### src/rtl/aqueduct_pcs_pkg.sv
// Shared definitions for the aqueduct PCS encoder and decoder.
//   - Sync header values (H_DATA, H_CTRL).
//   - Control block type codes carried in payload[63:56] of an H_CTRL block.
//   - Decoder state encoding and the AXI-Stream beat record.
//   - Byte-lane helpers. Byte 0 is data[63:56] and pairs with keep[7].
package aqueduct_pcs_pkg;

  localparam logic [1:0] H_DATA = 2'b01;
  localparam logic [1:0] H_CTRL = 2'b10;

  // Control block type codes (payload[63:56]).
  localparam logic [7:0] T_IDLE  = 8'h1E;
  localparam logic [7:0] T_S1    = 8'h11;
  localparam logic [7:0] T_S2    = 8'h12;
  localparam logic [7:0] T_S3    = 8'h13;
  localparam logic [7:0] T_S4    = 8'h14;
  localparam logic [7:0] T_S5    = 8'h15;
  localparam logic [7:0] T_T0    = 8'h20;
  localparam logic [7:0] T_T1    = 8'h21;
  localparam logic [7:0] T_T2    = 8'h22;
  localparam logic [7:0] T_T3    = 8'h23;
  localparam logic [7:0] T_T4    = 8'h24;
  localparam logic [7:0] T_T5    = 8'h25;
  localparam logic [7:0] T_T6    = 8'h26;
  localparam logic [7:0] T_T7    = 8'h27;
  localparam logic [7:0] T_PAUSE = 8'h4B;
  localparam logic [7:0] T_ERROR = 8'hFE;

  typedef enum logic {
    ST_IDLE     = 1'b0,
    ST_IN_FRAME = 1'b1
  } dec_state_e;

  typedef struct packed {
    logic [63:0] data;
    logic [7:0]  keep;
    logic [7:0]  user;
    logic [7:0]  dest;
    logic        last;
  } beat_t;

  // keep with the n_bytes most significant bits set (n_bytes = 0..8).
  function automatic logic [7:0] keep_msb(input logic [3:0] n_bytes);
    return ~(8'hff >> n_bytes);
  endfunction

  // Zero every byte lane whose keep bit is clear.
  function automatic logic [63:0] mask_bytes(input logic [63:0] data,
                                             input logic [7:0]  keep);
    logic [63:0] m;
    for (int i = 0; i < 8; i++) begin
      m[8*i +: 8] = data[8*i +: 8] & {8{keep[i]}};
    end
    return m;
  endfunction

endpackage

### src/rtl/axis_beat_fifo.sv
// Beat queue between the decoder and the AXI-Stream output.
// Dual-write, single-read, first-word fall-through, count-based empty/free.
// Ports:
//   clk_i, rst_ni              clock, asynchronous active-low reset
//   wr0_en_i/wr0_data_i        first write of the cycle (lands first)
//   wr1_en_i/wr1_data_i        second write of the cycle (lands after wr0)
//   rd_en_i                    pop the head (ignored while empty)
//   rd_data_o                  head entry, valid whenever empty_o = 0
//   empty_o                    queue holds no entries
//   free_o                     free entries before this cycle's pop
// The writer must never request more writes than free_o allows.
module axis_beat_fifo
  import aqueduct_pcs_pkg::*;
#(
  parameter int unsigned DEPTH = 4
) (
  input  logic                       clk_i,
  input  logic                       rst_ni,
  input  logic                       wr0_en_i,
  input  beat_t                      wr0_data_i,
  input  logic                       wr1_en_i,
  input  beat_t                      wr1_data_i,
  input  logic                       rd_en_i,
  output beat_t                      rd_data_o,
  output logic                       empty_o,
  output logic [$clog2(DEPTH):0]     free_o
);

  localparam int unsigned AW = $clog2(DEPTH);
  localparam int unsigned CW = AW + 1;

  beat_t         mem_q [DEPTH];
  logic [AW-1:0] wr_ptr_q, wr_ptr_d;
  logic [AW-1:0] rd_ptr_q, rd_ptr_d;
  logic [AW-1:0] wr1_addr;
  logic [CW-1:0] count_q, count_d;
  logic          do_rd;

  assign empty_o   = (count_q == '0);
  assign do_rd     = rd_en_i && !empty_o;
  assign rd_data_o = mem_q[rd_ptr_q];
  assign free_o    = CW'(DEPTH) - count_q;

  // wr1 lands behind wr0 when both fire in the same cycle.
  assign wr1_addr = wr0_en_i ? wr_ptr_q + AW'(1) : wr_ptr_q;

  // Pointers wrap naturally because DEPTH is a power of two.
  always_comb begin
    wr_ptr_d = wr_ptr_q + AW'(wr0_en_i) + AW'(wr1_en_i);
    rd_ptr_d = rd_ptr_q + AW'(do_rd);
    count_d  = count_q + CW'(wr0_en_i) + CW'(wr1_en_i) - CW'(do_rd);
  end

  always_ff @(posedge clk_i or negedge rst_ni) begin
    if (!rst_ni) begin
      wr_ptr_q <= '0;
      rd_ptr_q <= '0;
      count_q  <= '0;
    end else begin
      wr_ptr_q <= wr_ptr_d;
      rd_ptr_q <= rd_ptr_d;
      count_q  <= count_d;
    end
  end

  // Storage needs no reset: it is only observed through a non-empty count.
  always_ff @(posedge clk_i) begin
    if (wr0_en_i) mem_q[wr_ptr_q] <= wr0_data_i;
    if (wr1_en_i) mem_q[wr1_addr] <= wr1_data_i;
  end

endmodule

### src/rtl/payload_decoder.sv
// Recovers an AXI-Stream from 64-bit encoded blocks (2-bit sync header).
// Frames open with a start block (T_S1..T_S4 are single-beat frames, T_S5
// opens a multi-block frame), continue with H_DATA blocks and close with a
// terminate block T_T0..T_T7. Inside a frame the decoder always carries five
// bytes, so each data block emits one full beat and refills the carry.
// Ports:
//   clk_in, rst_n_in             clock, asynchronous active-low reset
//   payload_in, header_in        received block; block_valid_in qualifies it
//   m_axis_*                     recovered stream (tdata byte 0 = [63:56])
//   remote_pause_out             last pause state seen
//   pause_dest_out               channel the pause applies to
//   frame_error_out              one-cycle pulse on a protocol error
//   overflow_out                 one-cycle pulse when a beat write is dropped
//   dbg_state_out                decoder state (0 = IDLE, 1 = IN_FRAME)
// Handshake: a beat transfers on a rising edge where m_axis_tvalid and
// m_axis_tready are both 1; while tvalid=1 and tready=0 every m_axis field
// holds its value, and tvalid never drops without a transfer.
module payload_decoder
  import aqueduct_pcs_pkg::*;
#(
  parameter int unsigned FIFO_DEPTH = 4
) (
  input  logic        clk_in,
  input  logic        rst_n_in,
  input  logic [63:0] payload_in,
  input  logic [1:0]  header_in,
  input  logic        block_valid_in,
  output logic [63:0] m_axis_tdata,
  output logic [7:0]  m_axis_tkeep,
  output logic [7:0]  m_axis_tuser,
  output logic [7:0]  m_axis_tdest,
  output logic        m_axis_tlast,
  output logic        m_axis_tvalid,
  input  logic        m_axis_tready,
  output logic        remote_pause_out,
  output logic [7:0]  pause_dest_out,
  output logic        frame_error_out,
  output logic        overflow_out,
  output logic        dbg_state_out
);

  localparam int unsigned CW = $clog2(FIFO_DEPTH) + 1;

  dec_state_e  state_q, state_d;
  logic [39:0] carry_q, carry_d;
  logic [7:0]  user_q, user_d;
  logic [7:0]  dest_q, dest_d;
  logic        pause_q, pause_d;
  logic [7:0]  pause_dest_q, pause_dest_d;
  logic        ferr_q, ferr_d;
  logic        ovf_q, ovf_d;

  beat_t       beat0, beat1;
  logic        want0, want1;
  logic        drop_write;
  logic [1:0]  n_req;

  beat_t       head;
  logic        fifo_empty;
  logic [CW-1:0] fifo_free;

  logic [7:0]  blk_type;
  logic [3:0]  start_len;
  logic [2:0]  term_k;
  logic [3:0]  term_total;
  logic        pause_ones, pause_zeros;

  assign blk_type    = payload_in[63:56];
  assign start_len   = 4'(blk_type - T_S1) + 4'd1;
  assign term_k      = 3'(blk_type - T_T0);
  assign term_total  = 4'd5 + {1'b0, term_k};
  assign pause_ones  = &payload_in[39:8];
  assign pause_zeros = ~|payload_in[39:8];

  always_comb begin
    state_d      = state_q;
    carry_d      = carry_q;
    user_d       = user_q;
    dest_d       = dest_q;
    pause_d      = pause_q;
    pause_dest_d = pause_dest_q;
    ferr_d       = 1'b0;
    beat0        = '0;
    beat1        = '0;
    want0        = 1'b0;
    want1        = 1'b0;

    if (block_valid_in) begin
      if (header_in == H_DATA) begin
        if (state_q == ST_IN_FRAME) begin
          beat0.data = {carry_q, payload_in[63:40]};
          beat0.keep = 8'hff;
          beat0.user = user_q;
          beat0.dest = dest_q;
          want0      = 1'b1;
          carry_d    = payload_in[39:0];
        end else begin
          ferr_d = 1'b1;
        end
      end else if (header_in == H_CTRL) begin
        if (blk_type == T_IDLE) begin
          // Filler: legal anywhere, touches nothing.
        end else if (blk_type == T_PAUSE) begin
          // A malformed pause flags an error but leaves the frame alone.
          pause_dest_d = payload_in[55:48];
          if (pause_ones)       pause_d = 1'b1;
          else if (pause_zeros) pause_d = 1'b0;
          else                  ferr_d  = 1'b1;
        end else if (blk_type inside {[T_S1:T_S4]}) begin
          // A start inside a frame aborts the old frame, then is honoured.
          if (state_q == ST_IN_FRAME) ferr_d = 1'b1;
          beat0.keep = keep_msb(start_len);
          beat0.data = mask_bytes({payload_in[39:0], 24'h0}, beat0.keep);
          beat0.user = payload_in[55:48];
          beat0.dest = payload_in[47:40];
          beat0.last = 1'b1;
          want0      = 1'b1;
          carry_d    = '0;
          state_d    = ST_IDLE;
        end else if (blk_type == T_S5) begin
          if (state_q == ST_IN_FRAME) ferr_d = 1'b1;
          user_d  = payload_in[55:48];
          dest_d  = payload_in[47:40];
          carry_d = payload_in[39:0];
          state_d = ST_IN_FRAME;
        end else if (blk_type inside {[T_T0:T_T7]}) begin
          if (state_q == ST_IN_FRAME) begin
            beat0.user = user_q;
            beat0.dest = dest_q;
            want0      = 1'b1;
            if (term_k <= 3'd3) begin
              // Carry plus up to three tail bytes fit in one beat.
              beat0.keep = keep_msb(term_total);
              beat0.data = mask_bytes({carry_q, payload_in[55:32]}, beat0.keep);
              beat0.last = 1'b1;
            end else begin
              // Nine or more bytes: one full beat, then the k-3 remainder.
              beat0.keep = 8'hff;
              beat0.data = {carry_q, payload_in[55:32]};
              beat1.keep = keep_msb(4'({1'b0, term_k}) - 4'd3);
              beat1.data = mask_bytes({payload_in[31:0], 32'h0}, beat1.keep);
              beat1.user = user_q;
              beat1.dest = dest_q;
              beat1.last = 1'b1;
              want1      = 1'b1;
            end
            carry_d = '0;
            state_d = ST_IDLE;
          end else begin
            ferr_d = 1'b1;
          end
        end else begin
          // T_ERROR and any unknown type.
          ferr_d  = 1'b1;
          carry_d = '0;
          state_d = ST_IDLE;
        end
      end else begin
        // Invalid sync header 2'b00 / 2'b11.
        ferr_d  = 1'b1;
        carry_d = '0;
        state_d = ST_IDLE;
      end
    end
  end

  // Free space is judged before this cycle's pop, and a two-beat write is
  // all-or-nothing so a frame tail is never split across a drop.
  always_comb begin
    n_req      = {1'b0, want0} + {1'b0, want1};
    drop_write = (CW'(n_req) > fifo_free);
    ovf_d      = drop_write;
  end

  always_ff @(posedge clk_in or negedge rst_n_in) begin
    if (!rst_n_in) begin
      state_q      <= ST_IDLE;
      carry_q      <= '0;
      user_q       <= '0;
      dest_q       <= '0;
      pause_q      <= 1'b0;
      pause_dest_q <= '0;
      ferr_q       <= 1'b0;
      ovf_q        <= 1'b0;
    end else begin
      state_q      <= state_d;
      carry_q      <= carry_d;
      user_q       <= user_d;
      dest_q       <= dest_d;
      pause_q      <= pause_d;
      pause_dest_q <= pause_dest_d;
      ferr_q       <= ferr_d;
      ovf_q        <= ovf_d;
    end
  end

  axis_beat_fifo #(
    .DEPTH (FIFO_DEPTH)
  ) u_fifo (
    .clk_i      (clk_in),
    .rst_ni     (rst_n_in),
    .wr0_en_i   (want0 && !drop_write),
    .wr0_data_i (beat0),
    .wr1_en_i   (want1 && !drop_write),
    .wr1_data_i (beat1),
    .rd_en_i    (m_axis_tready),
    .rd_data_o  (head),
    .empty_o    (fifo_empty),
    .free_o     (fifo_free)
  );

  // Fields are forced to zero while nothing is presented (including reset).
  assign m_axis_tvalid    = !fifo_empty;
  assign m_axis_tdata     = m_axis_tvalid ? head.data : '0;
  assign m_axis_tkeep     = m_axis_tvalid ? head.keep : '0;
  assign m_axis_tuser     = m_axis_tvalid ? head.user : '0;
  assign m_axis_tdest     = m_axis_tvalid ? head.dest : '0;
  assign m_axis_tlast     = m_axis_tvalid && head.last;
  assign remote_pause_out = pause_q;
  assign pause_dest_out   = pause_dest_q;
  assign frame_error_out  = ferr_q;
  assign overflow_out     = ovf_q;
  assign dbg_state_out    = state_q;

endmodule

### config.mk
export PLATFORM = asap7
export DESIGN_NAME = payload_decoder
export DESIGN_NICKNAME = d
export VERILOG_FILES = /design/src/rtl/aqueduct_pcs_pkg.sv /design/src/rtl/axis_beat_fifo.sv /design/src/rtl/payload_decoder.sv
export SDC_FILE = /design/constraint.sdc
export NUM_CORES = 1
export LEC_CHECK = 0
export BUFFER_PORTS_ARGS = -buffer_cell BUFx2_ASAP7_75t_R
export CAP_MARGIN = 20
export CORE_ASPECT_RATIO = 1.25
export CORE_MARGIN = 2.5
export CORE_UTILIZATION = 52
export CORNER = BC
export DETAILED_ROUTE_END_ITERATION = 16
export PLACE_DENSITY_LB_ADDON = 0.15
export SLEW_MARGIN = 20
export SYNTH_ARGS = -nofsm -noshare
export SYNTH_HDL_FRONTEND = slang
export SYNTH_HIERARCHICAL = 1
export SYNTH_MINIMUM_KEEP_SIZE = 0
export SYNTH_SLANG_ARGS = --single-unit
### constraint.sdc
# times in ps, capacitances in fF
create_clock -name clk_in -period 1305 [get_ports clk_in]
set_input_delay 261 -clock clk_in [delete_from_list [all_inputs] [get_ports clk_in]]
set_output_delay 261 -clock clk_in [all_outputs]
set_load 2 [all_outputs]
==> key figures, run 1 <==
Outcome
  • Run status: completed

Worst hold path
  • Worst Hold Path Cells: 2
  • Worst min-delay path class: flop to flop
  • Hold Path Origin: u_fifo/mem_q[1][58]
  • WHS Endpoint: u_fifo/mem_q[1][58]

Timing
  • Final setup viols: 0
  • Slew Limit Fails: 0
  • Fmax achieved: about 1000 MHz
  • Fin crit period: 978.1 ps
  • Worst Tran Pin Value: about 260 ps
  • RSZ-0062 raised after global routing: no
  • WHS: around 47 ps
  • Slew margin rel.: 0.1998
  • Setup TNS: 0 ps
  • Period utilization: 0.7495
  • Clock Skew: 7.615 ps
  • Hold Violations, Final: 0

Die
  • Row Count: between 100 and 150
  • Initial Utilization: 0.5292
  • Io pins: 172
  • Die width: about 30 um
  • Core area: 766.2 um^2
  • Die height: between 30 and 40 um
  • Die area: around 1100 um^2

Global route
  • Total grt overflow: 0
  • Grt M3 use: 0.2638
  • Most used routing layer: M2
  • M4 usage: 0.03925
  • Vias in the first global route: between 20000 and 30000
  • Largest net degree at the start of global routing: between 100 and 150
  • First-pass GRT wire length: roughly 17000 um
  • GRT Util Overall: 0.1234
  • M2 Use GR: 0.2685

Power
  • PwrDens: ~3700 nW/um^2
  • Worst vdd ir: between 2 and 2.5 mV
  • P_leak: a little under 300 nW

Synth
  • Area of the mapped netlist: about 400 um^2
  • Yosys warnings: 33
  • Cell count after synthesis: about 3300
  • Largest cells by area after synthesis: DFFHQNx1 26%, OA21x2 13%, AO211x2 10%, AO21x1 9.9%, DFFASRHQNx1 7.0%
  • Synth unique cells: just over 40
  • Seq cells post-synth: between 400 and 500
  • Async SR Flop Fraction: 0.1740
  • Yosys top cell by area: DFFHQNx1
  • Top-area cell type share of the netlist area: 0.2560
  • Synth cell count leaders: 509 x OA21x2, 459 x AO21x1, 356 x DFFHQNx1
  • Register area share after synthesis: 0.3261
  • Syn Area/Cell: 0.1236 um^2
  • Primary FF master, synth: DFFHQNx1
  • Top-count cell post-synth: OA21x2

Setup path
  • Worst path required time: around 1400 ps
  • Worst path arrival time: 1040 ps
  • Worst R2R End: u_fifo/mem_q[1][84]
  • Cell repeated most along the worst path: BUFx3
  • Startpoint types: input pin
  • CP max stage delay: a little over 80 ps
  • Slowest-stage cell, CP: OA21x2
  • Crit-path cells: BUFx2 -> INVx2 -> AND4x2 -> AOI221x1 -> BUFx3 -> AND3x2 -> OA21x2 -> INVx3 -> BUFx16f -> FAx1 -> BUFx3 -> NAND2x2 -> BUFx3 -> NAND2x1 -> OA21x2
  • R2R setup slack: about 550 ps
  • RR Startpoint: dbg_state_out
  • CP Capture Type: flop
  • Worst reg-to-reg path cell count: 12
  • CP Max Fanout: 52
  • Worst Setup Path Type: input pin to flop

Final layout
  • Layout area overhead: 4.646%
  • Ant. Diodes: 0
  • Share of layout cells above drive strength 1: 0.3853
  • Non-Filler Instances: approximately 3600
  • Fillers: between 4000 and 5000
  • Sequential Area: between 100 and 150 um^2
  • Final instance area: approximately 420 um^2
  • Area occupied by multi-input gates: 233.6 um^2
  • Nets: 3449

Detailed routing
  • Final wirelength: between 10000 and 15000 um
  • WL/cell: ~3.2 um
  • Via-to-Cell Ratio: 8.738
  • Post-route ant nets: 0
  • DRT iter0 DRCs: 744
  • DR pass1 iterations: 4
  • Via count: roughly 32000
  • Remaining DRCs: 0

CTS
  • Clock Tree Root: BUFx8
  • Post_cts resized: 0
  • Hold_buf cts: 0
  • Clk slew on worst S/H paths: between 10 and 15 ps
  • Cts bufs inserted: 23
  • Clock Tree Buf Depth: 3
  • CTS tree: done
  • Clock sinks: about 430
  • Skew-Pair Late Insertion Delay: 73 ps
  • Post-CTS Setup Inserts: 0
  • H-tree levels: 1

Place
  • Port-buffer cells: between 150 and 200
  • Placement Cell Area: roughly 410 um^2
  • Inst Count DP: approximately 3600
  • Final RePlAce weighted congestion: between 0.5 and 0.6
  • Detailed placement HPWL: between 6000 and 7000 um

Run
  • Max_cap viols: 0
cells in the final DEF, fill, tap and decap left out, types with 6 or more instances in the layout:
| cell | n |
|---|---|
| OA21x2 | 509 |
| AO21x1 | 459 |
| DFFHQNx1 | 356 |
| INVx1 | 345 |
| AND2x2 | 239 |
| NAND2x1 | 207 |
| AO211x2 | 178 |
| BUFx2 | 174 |
| AND3x1 | 118 |
| TIELOx1 | 108 |
| OR3x1 | 95 |
| NOR2x1 | 90 |
| OA211x2 | 90 |
| DFFASRHQNx1 | 75 |
| TIEHIx1 | 75 |
| AO32x1 | 64 |
| AO221x1 | 42 |
| BUFx16f | 28 |
| BUFx3 | 23 |
| AND4x1 | 13 |
| INVx2 | 10 |
| AO22x1 | 9 |
| OR4x1 | 8 |
| INVx3 | 8 |
| BUFx6f | 8 |
| XNOR2x2 | 6 |
logic make-up (layout without fill, tap and decap cells):
logic type	after synthesis	after routing	share of synthesized area
compound gates	1362	1362	0.3957
xor+xnor	9	9	0.003560
fa+ha+maj	3	3	0.001510
buf+inv	677	608	0.09849
flops	431	431	0.3261
other cells	3	183	0.0003236
simple gates	796	796	0.1742
worst max-delay path, delay by kind of cell:
family	cells	cell delay [ps]
buf+inv	7	281
fa+ha+maj	1	33
compound gates	3	116
simple gates	4	207
registers in the layout, summed over array words and instances (netlist names), 2 cells and up:
signal           flops
u_fifo/wr_ptr_q      2
carry_q             40
u_fifo/count_q       3
dest_q               8
pause_dest_out       8
u_fifo/rd_ptr_q      2
u_fifo/mem_q       356
user_q               8
report_power, final:
part	total (mW)	switching [mW]	internal [mW]
registers	0.544	0.0140	0.530
clock network	0.382	0.186	0.195
logic	0.627	0.340	0.287
stage by stage:
| stage | util | power [mW] | setup WS, ps |
|---|---|---|---|
| 2_1_floorplan | - | 1.053 | 641.8 |
| 3_3_place_gp | 0.5374 | 1.180 | 319.6 |
| 3_5_place_dp | 0.5397 | 1.184 | 314.4 |
| 4_1_cts | 0.5521 | 1.551 | 395.6 |
| 5_1_grt | 0.5538 | 1.590 | 333.3 |
| 6_report | 0.5538 | 1.552 | 326.9 |
how the worst max path moves through the flow:
stage,startpoint,endpoint,depth (start not counted)
final,payload_in[58],u_fifo/mem_q[1][84],15
after global routing,payload_in[58],u_fifo/mem_q[1][84],15
after CTS,payload_in[58],u_fifo/mem_q[1][19],13
after detailed placement,payload_in[58],u_fifo/mem_q[1][19],13
after global placement,payload_in[58],u_fifo/mem_q[1][29],13
after floorplan,payload_in[57],u_fifo/mem_q[3][78],15
routing by layer:
| metal | up-vias | wire length, um |
|---|---|---|
| M7 | - | 0 |
| M6 | 0 | 2 |
| M5 | 8 | 357 |
| M4 | 282 | 1528 |
| M3 | 2531 | 5832 |
| M2 | 17490 | 3999 |
| M1 | 11320 | - |
final cells by class:
class | instances | area share
tie cells | 183 | 0.01886
well taps | 228 | 0.01567
flip-flops and latches | 431 | 0.3117
clock buffers | 32 | 0.02086
multi-input cells | 2170 | 0.5504
repair buffers | 212 | 0.04395
inverters | 355 | 0.03701
clock inverters | 9 | 0.001581
(Power assumes the default switching activity.)
==> run 2, diff against run 1 <==
--- a/config.mk
+++ b/config.mk
@@ -5,6 +5,7 @@
 export SDC_FILE = /design/constraint.sdc
 export NUM_CORES = 1
 export LEC_CHECK = 0
+export ABC_AREA = 1
 export BUFFER_PORTS_ARGS = -buffer_cell BUFx2_ASAP7_75t_R
 export CAP_MARGIN = 20
 export CORE_ASPECT_RATIO = 1.25
==> constraint.sdc (replaced) <==
# times in ps, capacitances in fF
create_clock -name clk_in -period 930 [get_ports clk_in]
set_input_delay 186 -clock clk_in [delete_from_list [all_inputs] [get_ports clk_in]]
set_output_delay 186 -clock clk_in [all_outputs]
set_load 2 [all_outputs]
==> key figures, run 2 <==
Outcome
  • Run status: completed (unchanged)

Timing
  • Fin crit period: between 600 and 700 ps
  • Hold Violations, Final: 0 (unchanged)
  • RSZ-0062 raised after global routing: no (unchanged)
  • Fmax achieved: roughly 1500 MHz
  • Slew margin rel.: 0.2188 (was 0.1998)
  • Final setup viols: 0 (unchanged)
  • Slew Limit Fails: 0 (unchanged)
  • Period utilization: 0.7404
  • WHS: 42.79 ps (was 46.89 ps)
  • Worst Tran Pin Value: 250.0 ps (was 256.1 ps)
  • Setup TNS: 0 ps (unchanged)
  • Clock Skew: 8.597 ps (was 7.615 ps)

Setup path
  • Crit-path cells: BUFx2 -> NAND2x1 -> INVx2 -> NAND2x1 -> OAI21x1 -> NOR2x2 -> NAND3x1 -> NOR2x1 -> INVx2 -> FAx1 -> BUFx6f -> NAND2x2 -> BUFx6f -> AO21x1 -> OAI21x1 (was BUFx2 -> INVx2 -> AND4x2 -> AOI221x1 -> BUFx3 -> AND3x2 -> OA21x2 -> INVx3 -> BUFx16f -> FAx1 -> BUFx3 -> NAND2x2 -> BUFx3 -> NAND2x1 -> OA21x2)
  • CP Capture Type: flop (unchanged)
  • Worst Setup Path Type: input pin to flop (unchanged)
  • Startpoint types: input pin (unchanged)
  • Slowest-stage cell, CP: NAND2x2 (was OA21x2)
  • CP Buf/Inv Count: 5 (was 7)
  • CP max stage delay: 103 ps (was 82 ps)
  • Worst path arrival time: 758 ps (was 1040 ps)
  • Worst path required time: 999 ps (was 1367 ps)
  • CP Max Fanout: 91 (was 52)
  • CP top delay family: simple AND/OR/NAND/NOR gates (was buffers and inverters)

Global route
  • Vias in the first global route: 29730 (was 28010)
  • GRT Util Overall: 0.1172 (was 0.1234)
  • Largest net degree at the start of global routing: 93 (was 134)
  • First-pass GRT wire length: 17760 um (was 16900 um)
  • Total grt overflow: 0 (unchanged)

CTS
  • H-tree levels: 1 (unchanged)
  • Post-CTS Setup Inserts: 0 (unchanged)
  • Clk slew on worst S/H paths: 16 ps (was 14 ps)
  • Skew-Pair Late Insertion Delay: 77 ps (was 73 ps)
  • CTS tree: done (unchanged)
  • Clock sinks: 431 (unchanged)
  • Post_cts resized: 0 (unchanged)
  • Hold_buf cts: 0 (unchanged)
  • Clock Tree Buf Depth: 3 (unchanged)
  • Cts bufs inserted: 24 (was 23)
  • Clock Tree Root: BUFx8 (unchanged)

Power
  • PwrDens: 5339 nW/um^2 (was 3658 nW/um^2)
  • Worst vdd ir: 3.867 mV (was 2.219 mV)
  • P_leak: 294.7 nW (was 295.0 nW)

Synth
  • Register area share after synthesis: 0.2910 (was 0.3261)
  • Area of the mapped netlist: 454.4 um^2 (was 405.5 um^2)
  • Seq cells post-synth: 431 (unchanged)
  • Primary FF master, synth: DFFHQNx1 (unchanged)
  • Async SR Flop Fraction: 0.1740 (unchanged)
  • Yosys top cell by area: DFFHQNx1 (unchanged)
  • Top-count cell post-synth: NAND2x1 (was OA21x2)
  • Yosys warnings: 33 (unchanged)
  • Cell count after synthesis: 4015 (was 3281)
  • Synth unique cells: 36 (was 41)
  • Top-area cell type share of the netlist area: 0.2284 (was 0.2560)
  • Largest cells by area after synthesis: DFFHQNx1 23%, NAND2x1 14%, AO21x1 13%, NOR2x1 8.9%, OAI21x1 8.7% (was DFFHQNx1 26%, OA21x2 13%, AO211x2 10%, AO21x1 9.9%, DFFASRHQNx1 7.0%)
  • Syn Area/Cell: 0.1132 um^2 (was 0.1236 um^2)
  • Synth cell count leaders: 707 x NAND2x1, 660 x AO21x1, 496 x INVx1 (was 509 x OA21x2, 459 x AO21x1, 356 x DFFHQNx1)

Final layout
  • Layout area overhead: 4.161% (was 4.646%)
  • Top Registers: u_fifo/mem_q (356), carry_q (40) (unchanged)
  • Most flop-heavy register: u_fifo/mem_q (unchanged)
  • Non-Filler Instances: 4387 (was 3620)
  • Final instance area: 473.4 um^2 (was 424.3 um^2)
  • Share of layout cells above drive strength 1: 0.1259 (was 0.3853)
  • Ant. Diodes: 0 (unchanged)
  • Most common cell after layout, fill and taps aside: NAND2x1 (was OA21x2)
  • Max reg flops: 356 (unchanged)
  • Commonest cells after routing, fill and taps aside: 704 x NAND2x1, 660 x AO21x1, 491 x INVx1 (was 509 x OA21x2, 459 x AO21x1, 356 x DFFHQNx1)
  • Nets: 4140 (was 3449)
  • Fillers: 4939 (was 4059)

Place
  • Inst Count DP: 4343 (was 3575)
  • Final RePlAce weighted congestion: 0.5823 (was 0.5941)
  • Port-buffer cells: 171 (unchanged)
  • Placement Cell Area: 463.6 um^2 (was 413.5 um^2)
  • Detailed placement HPWL: 7405 um (was 6987 um)

Detailed routing
  • DR pass1 iterations: 6 (was 4)
  • DRT iter0 DRCs: 417 (was 744)
  • Via-to-Cell Ratio: 7.571 (was 8.738)
  • WL/cell: 2.772 um (was 3.238 um)
  • DRT M2 WL: 4537 um (was 3999 um)
  • Via count: 33220 (was 31630)
  • WL M3: 6151 um (was 5832 um)
  • Post-route ant nets: 0 (unchanged)
  • Detail Route M4 WL: 1222 um (was 1528 um)
  • Final wirelength: 12160 um (was 11720 um)
  • Remaining DRCs: 0 (unchanged)

Run
  • Max_cap viols: 0 (unchanged)

Die
  • Row Count: 121 (was 114)
  • Die area: 1196 um^2 (was 1086 um^2)
  • Initial Utilization: 0.5279 (was 0.5292)
  • Core area: 860.9 um^2 (was 766.2 um^2)
  • Die width: 31.44 um (was 29.98 um)
  • Io pins: 172 (unchanged)
  • Die height: 38.05 um (was 36.22 um)

Worst hold path
  • Worst min-delay path class: flop to flop (unchanged)
-- run 2: layer usage --
metal  GRT usage  vias to the layer above  share of wire
M5       0.01596                        2          0.020
M2        0.2661                    18400           0.37
M6             0                        0        0.00016
M4       0.02532                      160           0.10
M1             -                    12700              -
M3        0.2564                     1951           0.51
M7             0                        -              0
-- run 2: logic make-up after synthesis --
group                    synth area share
AND/OR/NAND/NOR                    0.3598
AO/OA/AOI/OAI                      0.2443
adder cells (fa/ha/maj)          0.001347
buffers and inverters             0.09898
XOR/XNOR                         0.004235
other                           0.0002887
flip-flops                         0.2910
-- run 2: tightest hold or removal path: stages, from the launching register on --
cell and delay [ps]:
DFFHQNx1 37, AO21x1 13, OAI21x1 5
-- run 2: layout make-up --
type,count,area [um^2],share of cell area
Clock buffer,37,8.967,0.01894
Multi-Input combinational cell,2779,277.9,0.5870
Clock inverter,6,0.4520,0.0009548
Tie cell,111,4.855,0.01026
Tap cell,303,8.835,0.01867
Sequential cell,431,132.2,0.2794
Inverter,504,22.28,0.04706
Timing Repair Buffer,216,17.86,0.03773
-- run 2: final timing paths --
| check | to | depth (start not counted) | slack, ps | start |
|---|---|---|---|---|
| min reg2reg | u_fifo/mem_q[3][5] | 2 | 43 | u_fifo/mem_q[3][5] |
| min in group asynchronous | carry_q[21] | 1 | 114 | rst_n_in |
| max reg2reg | u_fifo/mem_q[3][4] | 12 | 324 | dbg_state_out |
| min | u_fifo/mem_q[3][5] | 2 | 43 | u_fifo/mem_q[3][5] |
| max in group asynchronous | pause_dest_out[5] | 2 | 696 | rst_n_in |
| max | u_fifo/mem_q[3][4] | 15 | 241 | payload_in[58] |
-- run 2: per-stage QoR --
step	worst slack, ps	power, mW	util
floorplan	371.7	1.740	-
global placement	175.3	2.019	0.5383
detailed placement	176.2	2.019	0.5385
CTS	258.3	2.535	0.5495
global route	229.9	2.607	0.5498
finish	241.4	2.527	0.5498
-- run 2: power by group --
part           internal, mW  switching [mW]
combinational         0.569           0.655
clock                 0.268           0.265
sequential            0.732          0.0364
